### src/rtl/hssim_ctrl.sv
// hssim_ctrl: frame sequencer for the HSSIM edge-similarity pipeline.
// Accepts one frame of input/reference beats, drives the HSSIM stall input,
// tracks which pipeline stages hold real data with a token shift register, and
// pads with zeros after the last beat so the final results drain out.
// Optional feature: define HSSIM_CTRL_LAST_CHECK_EN to flag s_last mismatches
// in last_err; otherwise s_last is ignored and last_err is tied low.
module hssim_ctrl #(
    parameter int PIXELS_PER_BEAT = 16,
    parameter int IMAGE_DIM       = 512,
    parameter int PIPE_LATENCY    = 10
) (
    input  logic                                          clk,
    input  logic                                          reset,
    input  logic                                          start,
    input  logic                                          s_valid,
    input  logic                                          s_last,
    output logic                                          s_ready,
    output logic                                          hssim_stall,
    output logic                                          hssim_in_sel,
    output logic                                          m_valid,
    input  logic                                          m_ready,
    output logic                                          m_last,
    output logic [$clog2(IMAGE_DIM/PIXELS_PER_BEAT)-1:0]  col_idx,
    output logic [$clog2(IMAGE_DIM)-1:0]                  row_idx,
    output logic                                          busy,
    output logic                                          frame_done,
    output logic                                          last_err
);

    localparam int COLS  = IMAGE_DIM / PIXELS_PER_BEAT;
    localparam int BEATS = IMAGE_DIM * IMAGE_DIM / PIXELS_PER_BEAT;
    localparam int CNT_W = $clog2(BEATS) + 1;
    localparam int COL_W = $clog2(COLS);
    localparam int ROW_W = $clog2(IMAGE_DIM);

    typedef enum logic [1:0] {IDLE, RUN, FLUSH, DONE} state_t;

    state_t                  state, state_nxt;
    logic [PIPE_LATENCY-1:0] token;
    logic [CNT_W-1:0]        in_cnt, out_cnt;
    logic                    blocked, adv, m_fire, in_last;

    assign m_valid     = token[PIPE_LATENCY-1];
    assign m_fire      = m_valid & m_ready;
    assign blocked     = m_valid & ~m_ready;
    assign in_last     = (in_cnt == CNT_W'(BEATS - 1));
    assign m_last      = m_valid & (out_cnt == CNT_W'(BEATS - 1));
    assign hssim_stall = ~adv;
    assign busy        = (state != IDLE);
    assign frame_done  = (state == DONE);

    // Next-state and advance decode; a blocked output freezes the whole pipe.
    always_comb begin
        state_nxt    = state;
        adv          = 1'b0;
        s_ready      = 1'b0;
        hssim_in_sel = 1'b1;
        case (state)
            IDLE: begin
                if (start) state_nxt = RUN;
            end
            RUN: begin
                s_ready = ~blocked;
                adv     = s_valid & ~blocked;
                if (adv && in_last) state_nxt = FLUSH;
            end
            FLUSH: begin
                hssim_in_sel = 1'b0;
                adv          = ~blocked & (|token);
                if (m_fire && m_last) state_nxt = DONE;
            end
            DONE: begin
                state_nxt = IDLE;
            end
            default: state_nxt = IDLE;
        endcase
    end

    // State register.
    always_ff @(posedge clk) begin
        if (reset) state <= IDLE;
        else       state <= state_nxt;
    end

    // Tokens, beat/result counters and frame position; cleared on reset or start.
    always_ff @(posedge clk) begin
        if (reset || (state == IDLE && start)) begin
            token   <= '0;
            in_cnt  <= '0;
            out_cnt <= '0;
            col_idx <= '0;
            row_idx <= '0;
        end else begin
            // A result taken while the pipe holds still must not be shown again.
            if (adv)         token <= {token[PIPE_LATENCY-2:0], (state == RUN)};
            else if (m_fire) token[PIPE_LATENCY-1] <= 1'b0;
            if (m_fire) out_cnt <= out_cnt + CNT_W'(1);
            if (adv && state == RUN) begin
                in_cnt <= in_cnt + CNT_W'(1);
                if (col_idx == COL_W'(COLS - 1)) begin
                    col_idx <= '0;
                    row_idx <= row_idx + ROW_W'(1);
                end else begin
                    col_idx <= col_idx + COL_W'(1);
                end
            end
        end
    end

`ifdef HSSIM_CTRL_LAST_CHECK_EN
    // Sticky flag: upstream end-of-frame marker disagrees with the beat count.
    always_ff @(posedge clk) begin
        if (reset)                                            last_err <= 1'b0;
        else if (state == RUN && adv && (s_last != in_last)) last_err <= 1'b1;
    end
`else
    wire unused_s_last = s_last;
    assign last_err = 1'b0;
`endif

endmodule

### config.mk
export PLATFORM = ihp-sg13g2
export DESIGN_NAME = hssim_ctrl
export DESIGN_NICKNAME = d
export VERILOG_FILES = /design/src/rtl/hssim_ctrl.sv
export SDC_FILE = /design/constraint.sdc
export NUM_CORES = 1
export LEC_CHECK = 0
export BUFFER_PORTS_ARGS = -buffer_cell sg13g2_buf_2
export CORE_MARGIN = 22
export CORE_UTILIZATION = 64
export DETAILED_ROUTE_END_ITERATION = 8
export PLACE_DENSITY = 0.87
export SKIP_LAST_GASP = 1
export SLEW_MARGIN = 20
export SYNTH_ARGS = -nofsm -noshare
export SYNTH_HDL_FRONTEND = slang
export SYNTH_SLANG_ARGS = --single-unit
### constraint.sdc
create_clock -name clk -period 3.2 [get_ports clk]
set_clock_uncertainty 0.05 [all_clocks]
set_input_delay 0.32 -clock clk [delete_from_list [all_inputs] [get_ports clk]]
set_output_delay 0.32 -clock clk [all_outputs]
set_load 0.01 [all_outputs]
=== Yosys cells after proc, flatten, opt, wreduce, memory -nomap -nowiden ===
Cells that the tools add are included.

* Register bits: 56
* Input bits: 6
* Output and inout port bits: 22
* Word-level logic and storage cells: 49

* Add/sub/neg operators: 4
* Equal/unequal tests: 9
* Multiplexer cells: 10
* Bitwise logic cells: 8
* Reduce and logical (&&, ||, !) cells: 11

{| class="wikitable"
|+ Operators by type and width
! kind !! count
|-
| 15-bit by 1-bit adder with 15-bit output, second input constant || 2
|-
| 15-bit by 14-bit == test with 1-bit output, second input constant || 2
|-
| 10-bit OR reduction || 1
|-
| 9-bit by 1-bit adder with 9-bit output, second input constant || 1
|-
| 2-bit case mux with 4 select lines || 1
|-
| 2-bit 2-to-1 mux || 3
|-
| 2-bit inequality test, second input constant || 3
|-
| 5-bit by 1-bit adder with 5-bit output, second input constant || 1
|-
| 1-bit bitwise AND || 5
|-
| 5-bit == test, second input constant || 1
|-
| 5-bit 2-to-1 mux || 1
|-
| 2-bit == test, second input constant || 2
|-
| 1-bit logical AND || 4
|-
| 1-bit 2-to-1 mux || 4
|-
| 2-bit nonzero test || 2
|-
| 1-bit inverter || 3
|-
| 3-bit AND reduction || 1
|-
| 2-bit by 1-bit == test with 1-bit output, second input constant || 1
|-
| 2-bit zero test || 1
|-
| 1-bit case mux with 2 select lines || 1
|-
| 2-bit AND reduction || 1
|-
| 1-bit logical OR || 1
|}

=== Logic depth before layout (Yosys ltp) ===
Gate-level depths: netlist (run 1).

* Depth in word-level cells: 7
* Depth in mapped cells: 6
* Mapped depth without buffers: 5

=== Worst setup path after synthesis (run 1) ===
No wires, ideal clock.

* Path type: input to output
* Start point: input m_ready
* End point: output hssim_stall
* Arrival time: 0.829 ns
* Data required time: 2.830 ns
* Path slack: 2.001 ns
* Cell stages on the path: 5
* Path buffers: 1
* Cell sequence: nand2b_2 -> and3_2 -> a21o_1 -> buf_8 -> inv_2

* Word-level cells in the longest chain between the ends: 6
* Elaborated cells on any way between the ends: 7
* Classes of those cells: mux: 1; bitwise: 6

{| class="wikitable"
|+ Ends and longest elaborated chain
! what !! RTL line !! RTL
|-
| start: declaration || 21 || <nowiki>input logic m_ready,</nowiki>
|-
| 1-bit inverter (*) || 45 || <nowiki>assign blocked = m_valid & ~m_ready;</nowiki>
|-
| 1-bit bitwise AND (*) || 45 ||
|-
| 1-bit inverter (*) || 64, 69 ||
|-
| 1-bit bitwise AND, on equally long branches || 69, 64 ||
|-
| 1-bit case mux with 2 select lines (*) || 58 || <nowiki>case (state)</nowiki>
|-
| 1-bit inverter (*) || 48 || <nowiki>assign hssim_stall = ~adv;</nowiki>
|-
| end: declaration || 18 || <nowiki>output logic hssim_stall,</nowiki>
|}

Mark *: on every way between the ends. The rest lies on a longest branch, timed or not.

=== Worst setup path after layout (run 1) ===
* Start point: register token[9]
* End point: output hssim_stall

* Word-level cells in the longest chain between the ends: 5
* Elaborated cells on any way between the ends: 7
* Classes of those cells: mux: 1; bitwise: 5; reduce/logical: 1

{| class="wikitable"
|+ Ends and longest elaborated chain
! what !! RTL line !! RTL
|-
| start: declaration || 39 || <nowiki>logic [PIPE_LATENCY-1:0] token;</nowiki>
|-
| start signal: assignment || 95 || <nowiki>if (adv) token <= {token[PIPE_LATENCY-2:0], (state == RUN)};</nowiki>
|-
| parallel branches: the longest is 3 deep, another holds 10-bit OR reduction || -- ||
|-
| 1-bit case mux with 2 select lines (*) || 58 ||
|-
| 1-bit inverter (*) || 48 ||
|}

Every way passes the cells marked *.

==> results of run 1 <==
-- cell usage in the layout (no fill, tap or decap), types with 5 or more instances in the layout --
cell type and instances:
dfrbpq_1 56, tiehi 56, nor2_1 37, buf_2 25, and2_1 24, mux2_1 23
nand2_1 19, a21oi_1 16, buf_1 16, nand3_1 15, o21ai_1 14, nor3_1 13
inv_1 12, or3_1 12, xnor2_1 9, buf_4 9, nand4_1 8, nor4_2 6
a21o_1 5, xor2_1 5
-- kinds of logic (layout without fill, tap and decap cells) --
kind of cell,Yosys count,after routing,share of synthesized area
XOR/XNOR,14,14,0.0369
flip-flops,56,56,0.498
multiplexers,23,23,0.0758
buffers and inverters,27,63,0.0442
other,2,57,0.00264
AO/OA/AOI/OAI,36,36,0.0636
AND/OR/NAND/NOR,158,158,0.279
-- power by group through the flow --
| stage | clock [W] | combinational [W] | sequential (W) |
|---|---|---|---|
| 6_report | 0.000245 | 0.0000450 | 0.000948 |
| 2_1_floorplan | 0 | 0.0000330 | 0.000961 |
| 3_5_place_dp | 0 | 0.0000438 | 0.000961 |
| 3_3_place_gp | 0 | 0.0000425 | 0.000961 |
| 5_1_grt | 0.000275 | 0.0000505 | 0.000946 |
| 4_1_cts | 0.000253 | 0.0000439 | 0.000947 |
-- final timing paths --
kind	to	start	slack (ns)
max reg2reg	col_idx[4]$_SDFFE_PP0P_	token[9]$_SDFFE_PP0P_	1.61
min	state[1]$_SDFFE_PP0P_	reset	0.19
max	hssim_stall	token[9]$_SDFFE_PP0P_	1.40
min reg2reg	in_cnt[14]$_SDFFE_PP0P_	in_cnt[14]$_SDFFE_PP0P_	0.28
-- layout make-up --
cell class / instances / area share
Sequential cell: 56 / 0.442
Multi-Input combinational cell: 231 / 0.403
Tie cell: 57 / 0.0666
Timing Repair Buffer: 41 / 0.0552
Clock buffer: 9 / 0.0210
Inverter: 13 / 0.0117
-- layer usage --
metal,part of all wire,global-route usage,vias to the layer above
Metal1,-,-,1271
Metal2,0.58,0.173,966
Metal3,0.40,0.0964,37
Metal4,0.022,0,0
Metal5,0,0,-
-- critical path: stages, from the launching register on --
cell and delay (ns):
dfrbpq_1 0.21, buf_1 0.19, nand2b_2 0.14, and3_2 0.17, a21o_1 0.18, buf_1 0.16
inv_2 0.05, buf_2 0.08
-- per-stage QoR --
| step | power (W) | setup WS, ns |
|---|---|---|
| floorplan | 0.000994 | 2.00 |
| global placement | 0.00100 | 1.53 |
| detailed placement | 0.00101 | 1.53 |
| CTS | 0.00124 | 1.40 |
| global route | 0.00127 | 1.29 |
| finish | 0.00124 | 1.40 |
-- state kept, by name (all words and copies together) (netlist names) --
| signal | cells |
|---|---|
| col_idx | 5 |
| out_cnt | 15 |
| in_cnt | 15 |
| token | 10 |
| state | 2 |
| row_idx | 9 |
==> impl_metrics.toml, run 1 <==
[timing]
setup-tns-final_ns = 0
whs_ns = 0.195
relSlewSlack = 0.872
drv_fanout = 0
worst_pin_slew_ns = 0.321
final-max-slew-violation-count = 0
period_share = 0.562
rsz0062_at_grt = "no"
period_needed_ns = 1.80
setup-violations-final = 0
hold_viol_final = 0
fmax_mhz = 556

[place]
dp_cells = 398
place_area_um2 = 6080
post-dp-hpwl_um = 6420
place_congestion = 0.481
port_buffers = 25

[worst_hold_path]
min_path_type = "in -> reg"
whs_path_depth = 2

[cells_and_area]
fill_cells = 378
ff_latch_area_um2 = 2740
areaGrowthSynthToFinish_pct = 12.8
final_cells = 407
fin_nets = 415
fin_area_um2 = 6210
final_core_util = 0.739
drive_gt1_frac = 0.111
antenna_cells = 0
multi_input_area_um2 = 2500

[detailed_routing]
first_pass_iters = 4
metal3_length_um = 3320
vias = 2274
ant_nets = 0
wl_per_cell_um = 20.2
via_per_inst = 5.59
drt_iter0_drc = 122
wl_metal2_um = 4730
metal4WireLength_um = 177
wirelength_um = 8230
drc = 0

[run]
cap_viol_max_count = 0

[synthesis]
ys_warn_count = 1
synth_top_area_share = 0.498
synth.most_common_cell = "dfrbpq_1"
ys_ff_latch = 56
ys_types = 35
synthTopCellsByArea = "dfrbpq_1 (50%), mux2_1 (7.6%), nor2_1 (4.9%), and2_1 (4.0%), or3_1 (2.8%)"
syn_avg_cell_area_um2 = 17.4
syn-cell-area_um2 = 5500
ys_seq_area_frac = 0.498
synth_ff_type = "dfrbpq_1"
synth_top_area_cell = "dfrbpq_1"
synth_common_cells = "dfrbpq_1 (56), nor2_1 (37), and2_1 (24)"
syn_inst = 316

[clock_tree]
cts_root_buffer = "buf_4"
numCtsBuffers = 9
clock_latency_ns = 0.24
htree_levels = 3
cts.sinks = 56
cts_resized = 0
cts.path.max_buffers = 2
holdBufCountCts = 0
cts_setup_buffers = 0
cts_tree = "built"
cts.reportedPaths.clkPinSlew_ns = 0.05

[die]
die_h_um = 137
die_area_um2 = 18700
rows = 24
ios = 28
core_um2 = 8400
die_w_um = 137
initial_utilization = 0.655
n_tap_cell = 0

[power_and_ir_drop]
p_per_area_nw_per_um2 = 199
leakage_nw = 164
switching_share = 0.141
internal_power_w = 0.00106
pwr-share-seq = 0.766
ir_drop_mv = 1.45
clockPowerShare = 0.198
comb_power_share = 0.036
p_switching_w = 0.000174

[grt]
antenna_found_initial = 0
overflow = 0
grt_use_total = 0.0650
grt_max_degree = 9
grt_pass1_vias = 2278
grt_pass1_wl_um = 13400

[critical_path]
crit_type = "reg -> out"
crit_arrival_ns = 1.43
startpoint_type = "register"
cp-end-kind = "output pin"
crit_required_ns = 2.83
rr_worst_depth = 7
crit_path_max_fanout = 8

[run_status]
status = "finished, final reports clean"
No activity file was read; power rests on OpenSTA's default activity.
==> run 2: changes to the inputs <==
ABC_AREA = 1   (was default)
CORE_UTILIZATION = 58   (was 64)
PLACE_DENSITY = 0.81   (was 0.87)
clock period = 1.8 ns   (was 3.2 ns; I/O delays follow)
==> run 2 against run 1 <==
Compared with the run above: total power rose by 78%; combinational power rose by 70%; synthesized cell count fell by 0.95%; via count fell by 6.2%; core utilization fell by 5.1 points; clock-buffer cell count did not move; non-clock buffer count fell by 3; first-iteration DRC count fell by 20%; critical path type is now reg -> reg; critical endpoint is now row_idx[4]$_SDFFE_PP0P_; highest routed layer unchanged.
==> impl_metrics.toml, run 2 <==
[run_status]
status = "finished, final reports clean"

[place]
place_congestion = 0.471
post-dp-hpwl_um = 5850
port_buffers = 25

[grt]
overflow = 0
grt_max_degree = 9
antenna_found_initial = 0
grt_pass1_vias = 2145
grt_pass1_wl_um = 12100
grt_use_total = 0.0588

[clock_tree]
cts.reportedPaths.clkPinSlew_ns = 0.05
cts_resized = 0
cts_root_buffer = "buf_4"
htree_levels = 3
cts_setup_buffers = 0
cts.sinks = 56
numCtsBuffers = 9
holdBufCountCts = 0
cts.path.max_buffers = 2
cts_tree = "built"
clock_latency_ns = 0.24

[critical_path]
path_buf_inv = 2
crit_arrival_ns = 1.62
crit_path_max_fanout = 5
cp_common_cell = "nor3_2"
worst_path_max_delay_cell = "dfrbpq_1"
path_cells = "inv_1 -> nor2_2 -> nor2_2 -> nand2_2 -> nor3_2 -> nand2_2 -> nor3_2 -> nand2_2 -> nor3_2 -> nand2_1 -> inv_1 -> nor2_1 -> nor3_2"
critPathTopFamily = "simple AND/OR/NAND/NOR gates"
cp_num_cells = 13
rr_worst_depth = 13
cp-end-kind = "register"
crit_type = "reg -> reg"
startpoint_type = "register"
crit_required_ns = 1.86
max_stage_delay_ns = 0.21

[die]
die_h_um = 136
rows = 24
core_um2 = 8320
initial_utilization = 0.589
ios = 28
die_area_um2 = 18500
die_w_um = 136
n_tap_cell = 0

[detailed_routing]
wl_per_cell_um = 17.8
wirelength_um = 7310
first_pass_iters = 4
via_per_inst = 5.20
drt_iter0_drc = 97
ant_nets = 0
vias = 2132
drc = 0

[timing]
final-max-slew-violation-count = 0
worst_pin_slew_ns = 0.279
relSlewSlack = 0.889
period_needed_ns = 1.56
hold_viol_final = 0
fmax_mhz = 642
whs_ns = 0.165
rsz0062_at_grt = "no"
period_share = 0.866
setup-tns-final_ns = 0
setup-violations-final = 0
drv_fanout = 0

[synthesis]
synth_ff_type = "dfrbpq_1"
ys_warn_count = 1
synth.most_common_cell = "dfrbpq_1"
synthTopCellsByArea = "dfrbpq_1 (56%), nor2_1 (8.2%), nor3_1 (7.4%), inv_1 (5.0%), nand2_1 (3.7%)"
syn_avg_cell_area_um2 = 15.6
syn_inst = 313
ys_ff_latch = 56
synth_top_area_share = 0.560
syn-cell-area_um2 = 4900
synth_common_cells = "dfrbpq_1 (56), nor2_1 (55), inv_1 (45)"
ys_types = 25
synth_top_area_cell = "dfrbpq_1"
ys_seq_area_frac = 0.560

[cells_and_area]
reg_top3 = "in_cnt: 15 flops, out_cnt: 15 flops, token: 10 flops"
fill_cells = 436
antenna_cells = 0
areaGrowthSynthToFinish_pct = 16.8
final_cell_mix = "dfrbpq_1 (56), tiehi (56), nor2_1 (55), inv_1 (45), nor3_1 (40)"
drive_gt1_frac = 0.139
fin_nets = 418

[power_and_ir_drop]
ir_drop_mv = 3.35
leakage_nw = 176
p_per_area_nw_per_um2 = 386

[worst_hold_path]
whs_path_depth = 4
min_path_type = "in -> reg"

[run]
cap_viol_max_count = 0
-- run 2: changes by cell type after synthesis, sizes merged, moves of 6 or more --
cell	delta
and2	-22
buf	-9
inv	+34
mux2	-23
nand2	+13
nand3	-10
nor2	+20
nor3	+36
nor4	-7
o21ai	-6
or3	-12
xnor2	-7
-- run 2: per-stage QoR --
stage	utilization	instance area (um^2)	instances	power, W	setup slack [ns]
2_1_floorplan	-	5290	368	0.00177	0.457
3_3_place_gp	0.670	5570	400	0.00179	0.314
3_5_place_dp	0.670	5570	400	0.00179	0.255
4_1_cts	0.686	5700	409	0.00222	0.245
5_1_grt	0.688	5720	410	0.00227	0.0496
6_report	0.688	5720	410	0.00221	0.242
-- run 2: area by class of cell --
| type | instances | area, um^2 | area share |
|---|---|---|---|
| Multi-Input combinational cell | 203 | 1840 | 0.321 |
| Tie cell | 57 | 414 | 0.0723 |
| Inverter | 47 | 263 | 0.0460 |
| Sequential cell | 56 | 2740 | 0.480 |
| Clock buffer | 9 | 131 | 0.0228 |
| Timing Repair Buffer | 38 | 330 | 0.0577 |
-- run 2: worst paths after layout --
kind	start	end	slack, ns
max	token[9]$_SDFFE_PP0P_	row_idx[4]$_SDFFE_PP0P_	0.24
min	start	state[0]$_SDFFE_PP0P_	0.16
max reg2reg	token[9]$_SDFFE_PP0P_	row_idx[4]$_SDFFE_PP0P_	0.24
min reg2reg	token[3]$_SDFFE_PP0P_	token[3]$_SDFFE_PP0P_	0.26
-- run 2: layer usage --
layer   up-vias  track usage  share of wire  routed length (um)
Metal1     1201            -              -                   -
Metal2      909        0.173           0.62                4540
Metal3       22       0.0758           0.37                2670
Metal4        0            0          0.013                  96
Metal5        -            0              0                   0
-- run 2: worst reg2reg max path, stage by stage (launching register included) --
cell      delay (ns)
dfrbpq_1        0.21
inv_1           0.07
nor2_2          0.07
nor2_2          0.07
nand2_2         0.11
nor3_2          0.14
nand2_2         0.10
nor3_2          0.13
nand2_2         0.10
nor3_2          0.13
nand2_1         0.09
inv_1           0.06
nor2_1          0.05
nor3_2          0.06
-- run 2: power by group --
part / switching [W] / internal (W) / total [W]
registers: 0.00000547 / 0.00169 / 0.00170
clock network: 0.000248 / 0.000184 / 0.000433
logic: 0.0000541 / 0.0000225 / 0.0000766
-- run 2: cells by family after synthesis --
group / count (synthesis) / synth area share
xor+xnor: 4 / 0.0119
flops: 56 / 0.560
other cells: 2 / 0.00297
buf+inv: 52 / 0.0612
simple gates: 173 / 0.315
compound gates: 26 / 0.0482
==> run 3: changes to the inputs <==
CORE_UTILIZATION = 52   (was 58)
PLACE_DENSITY = 0.77   (was 0.81)
clock period = 1.4 ns   (was 1.8 ns; I/O delays follow)
==> run 3 against run 2 <==
Compared with the run above: setup slack worse by 0.18 ns; maximum frequency is 16% higher; die area is 7.7% higher; sequential power is 28% higher; via count is 3.1% higher; non-clock buffer count is 23 higher; critical path type unchanged; largest cell class unchanged.
==> impl_metrics.toml, run 3 (synthesis gave the netlist of run 2 again) <==
[die]
die_h_um = 141
core_um2 = 9120
ios = 28
die_w_um = 141
initial_utilization = 0.537
n_tap_cell = 0
die_area_um2 = 19900
rows = 25

[power_and_ir_drop]
p_per_area_nw_per_um2 = 478
leakage_nw = 217
ir_drop_mv = 3.28

[timing]
rsz0062_at_grt = "yes"
relSlewSlack = 0.926
hold_viol_final = 0
setup_ws_ns = 0.0599
setup-violations-final = 0
fmax_mhz = 746
period_share = 0.957
whs_ns = 0.134
period_needed_ns = 1.34
final-max-slew-violation-count = 0
drv_fanout = 0
worst_pin_slew_ns = 0.186

[cells_and_area]
areaGrowthSynthToFinish_pct = 21.6
reg_top3 = "in_cnt: 15 flops, out_cnt: 15 flops, token: 10 flops"
antenna_cells = 0
final_cell_mix = "tiehi (56), nor2_1 (54), dfrbpq_1 (50), inv_1 (44), nor3_1 (38)"
fin_area_um2 = 5950
layout_commonest_cell = "tiehi"
fin_nets = 441
drive_gt1_frac = 0.178

[run]
cap_viol_max_count = 0

[detailed_routing]
via_per_inst = 5.08
ant_nets = 0
drt_iter0_drc = 86
wl_per_cell_um = 17.4
wirelength_um = 7540
first_pass_iters = 4
drc = 0
vias = 2199

[critical_path]
crit_arrival_ns = 1.40
r2r_slack_ns = 0.06
cp_common_cell = "nand2_2"
crit_required_ns = 1.46
crit_path_max_fanout = 3
startpoint_type = "register"
worst_path_max_delay_cell = "dfrbpq_2"
crit_type = "reg -> reg"
path_cells = "inv_4 -> nand2_2 -> nor3_2 -> nand2_2 -> nor2b_2 -> nand2_2 -> nor2b_2 -> nand2_2 -> nor3_2 -> buf_1 -> and2_1 -> nor2_1 -> nor3_1"
max_stage_delay_ns = 0.20
cp-end-kind = "register"

[clock_tree]
cts_root_buffer = "buf_4"
htree_levels = 3
cts.sinks = 56
cts.reportedPaths.clkPinSlew_ns = 0.05
clock_latency_ns = 0.23
numCtsBuffers = 9
cts_tree = "built"
cts.path.max_buffers = 2

[grt]
grt_pass1_wl_um = 12000
grt_max_degree = 9
overflow = 0
grt_pass1_vias = 2094
grt_use_total = 0.0535
antenna_found_initial = 0

[place]
place_congestion = 0.493
post-dp-hpwl_um = 5950
port_buffers = 25
place_area_um2 = 5680
dpl_worst_slack_ns = -0.00789

[worst_hold_path]
min_path_type = "in -> reg"

[run_status]
status = "finished, final reports clean"
==> run 3: cell types whose count changed in the layout (fill, tap and decap cells not counted), moves of 2 or more <==
cell	previous run	this run
dfrbpq_2	0	6
nand2_1	25	22
buf_1	12	29
dfrbpq_1	56	50
nor3_2	9	11
buf_2	25	31
nor3_1	40	38
nand2_2	7	10
==> run 3: cell type report <==
type	count	area [um^2]
Timing Repair Buffer	61	508
Sequential cell	56	2750
Clock buffer	9	131
Tie cell	57	414
Inverter	47	269
Fill cell	487	3160
Multi-Input combinational cell	203	1880
==> run 3: final timing paths <==
path / endpoint / startpoint / cells after the start
setup / recovery: in_cnt[13]$_SDFFE_PP0P_ / state[1]$_SDFFE_PP0P_ / 13
setup reg to reg: in_cnt[13]$_SDFFE_PP0P_ / state[1]$_SDFFE_PP0P_ / 13
hold / removal: state[0]$_SDFFE_PP0P_ / start / 4
hold reg to reg: out_cnt[14]$_SDFFE_PP0P_ / out_cnt[14]$_SDFFE_PP0P_ / 2
==> run 3: worst max-delay path, delay by kind of cell, from the launching register on <==
kind | cells | cell delay, ns
AND/OR/NAND/NOR | 11 | 0.83
flip-flops | 1 | 0.20
buffers and inverters | 2 | 0.12
==> run 3: what timing repair did <==
item	CTS	global route
setup endpoints to repair	2	8
gates resized for setup	5	12
setup buffers	3	6
hold endpoints to repair	2	0
pin swaps	3	7
hold buffers	1	0
==> run 3: per-stage QoR <==
step	setup TNS, ns	utilization	std cells	power, W
global route	-0.221	0.653	433	0.00293
floorplan	0	-	368	0.00227
CTS	0	0.643	427	0.00286
detailed placement	-0.00789	0.623	414	0.00231
finish	0	0.653	433	0.00285
global placement	0	0.623	414	0.00231
==> run 3: routing by layer <==
metal   part of all wire  GRT usage  routed length [um]  vias to the layer above
Metal5                 0          0                   0                        -
Metal4             0.019          0                 143                        0
Metal3              0.40     0.0801                3030                       37
Metal2              0.58      0.142                4370                      919
Metal1                 -          -                   -                     1243
==> run 3: where the power goes <==
| group | total, W | internal, W | switching (W) |
|---|---|---|---|
| registers | 0.00218 | 0.00218 | 0.00000737 |
| clock network | 0.000557 | 0.000237 | 0.000320 |
| logic | 0.000108 | 0.0000339 | 0.0000736 |
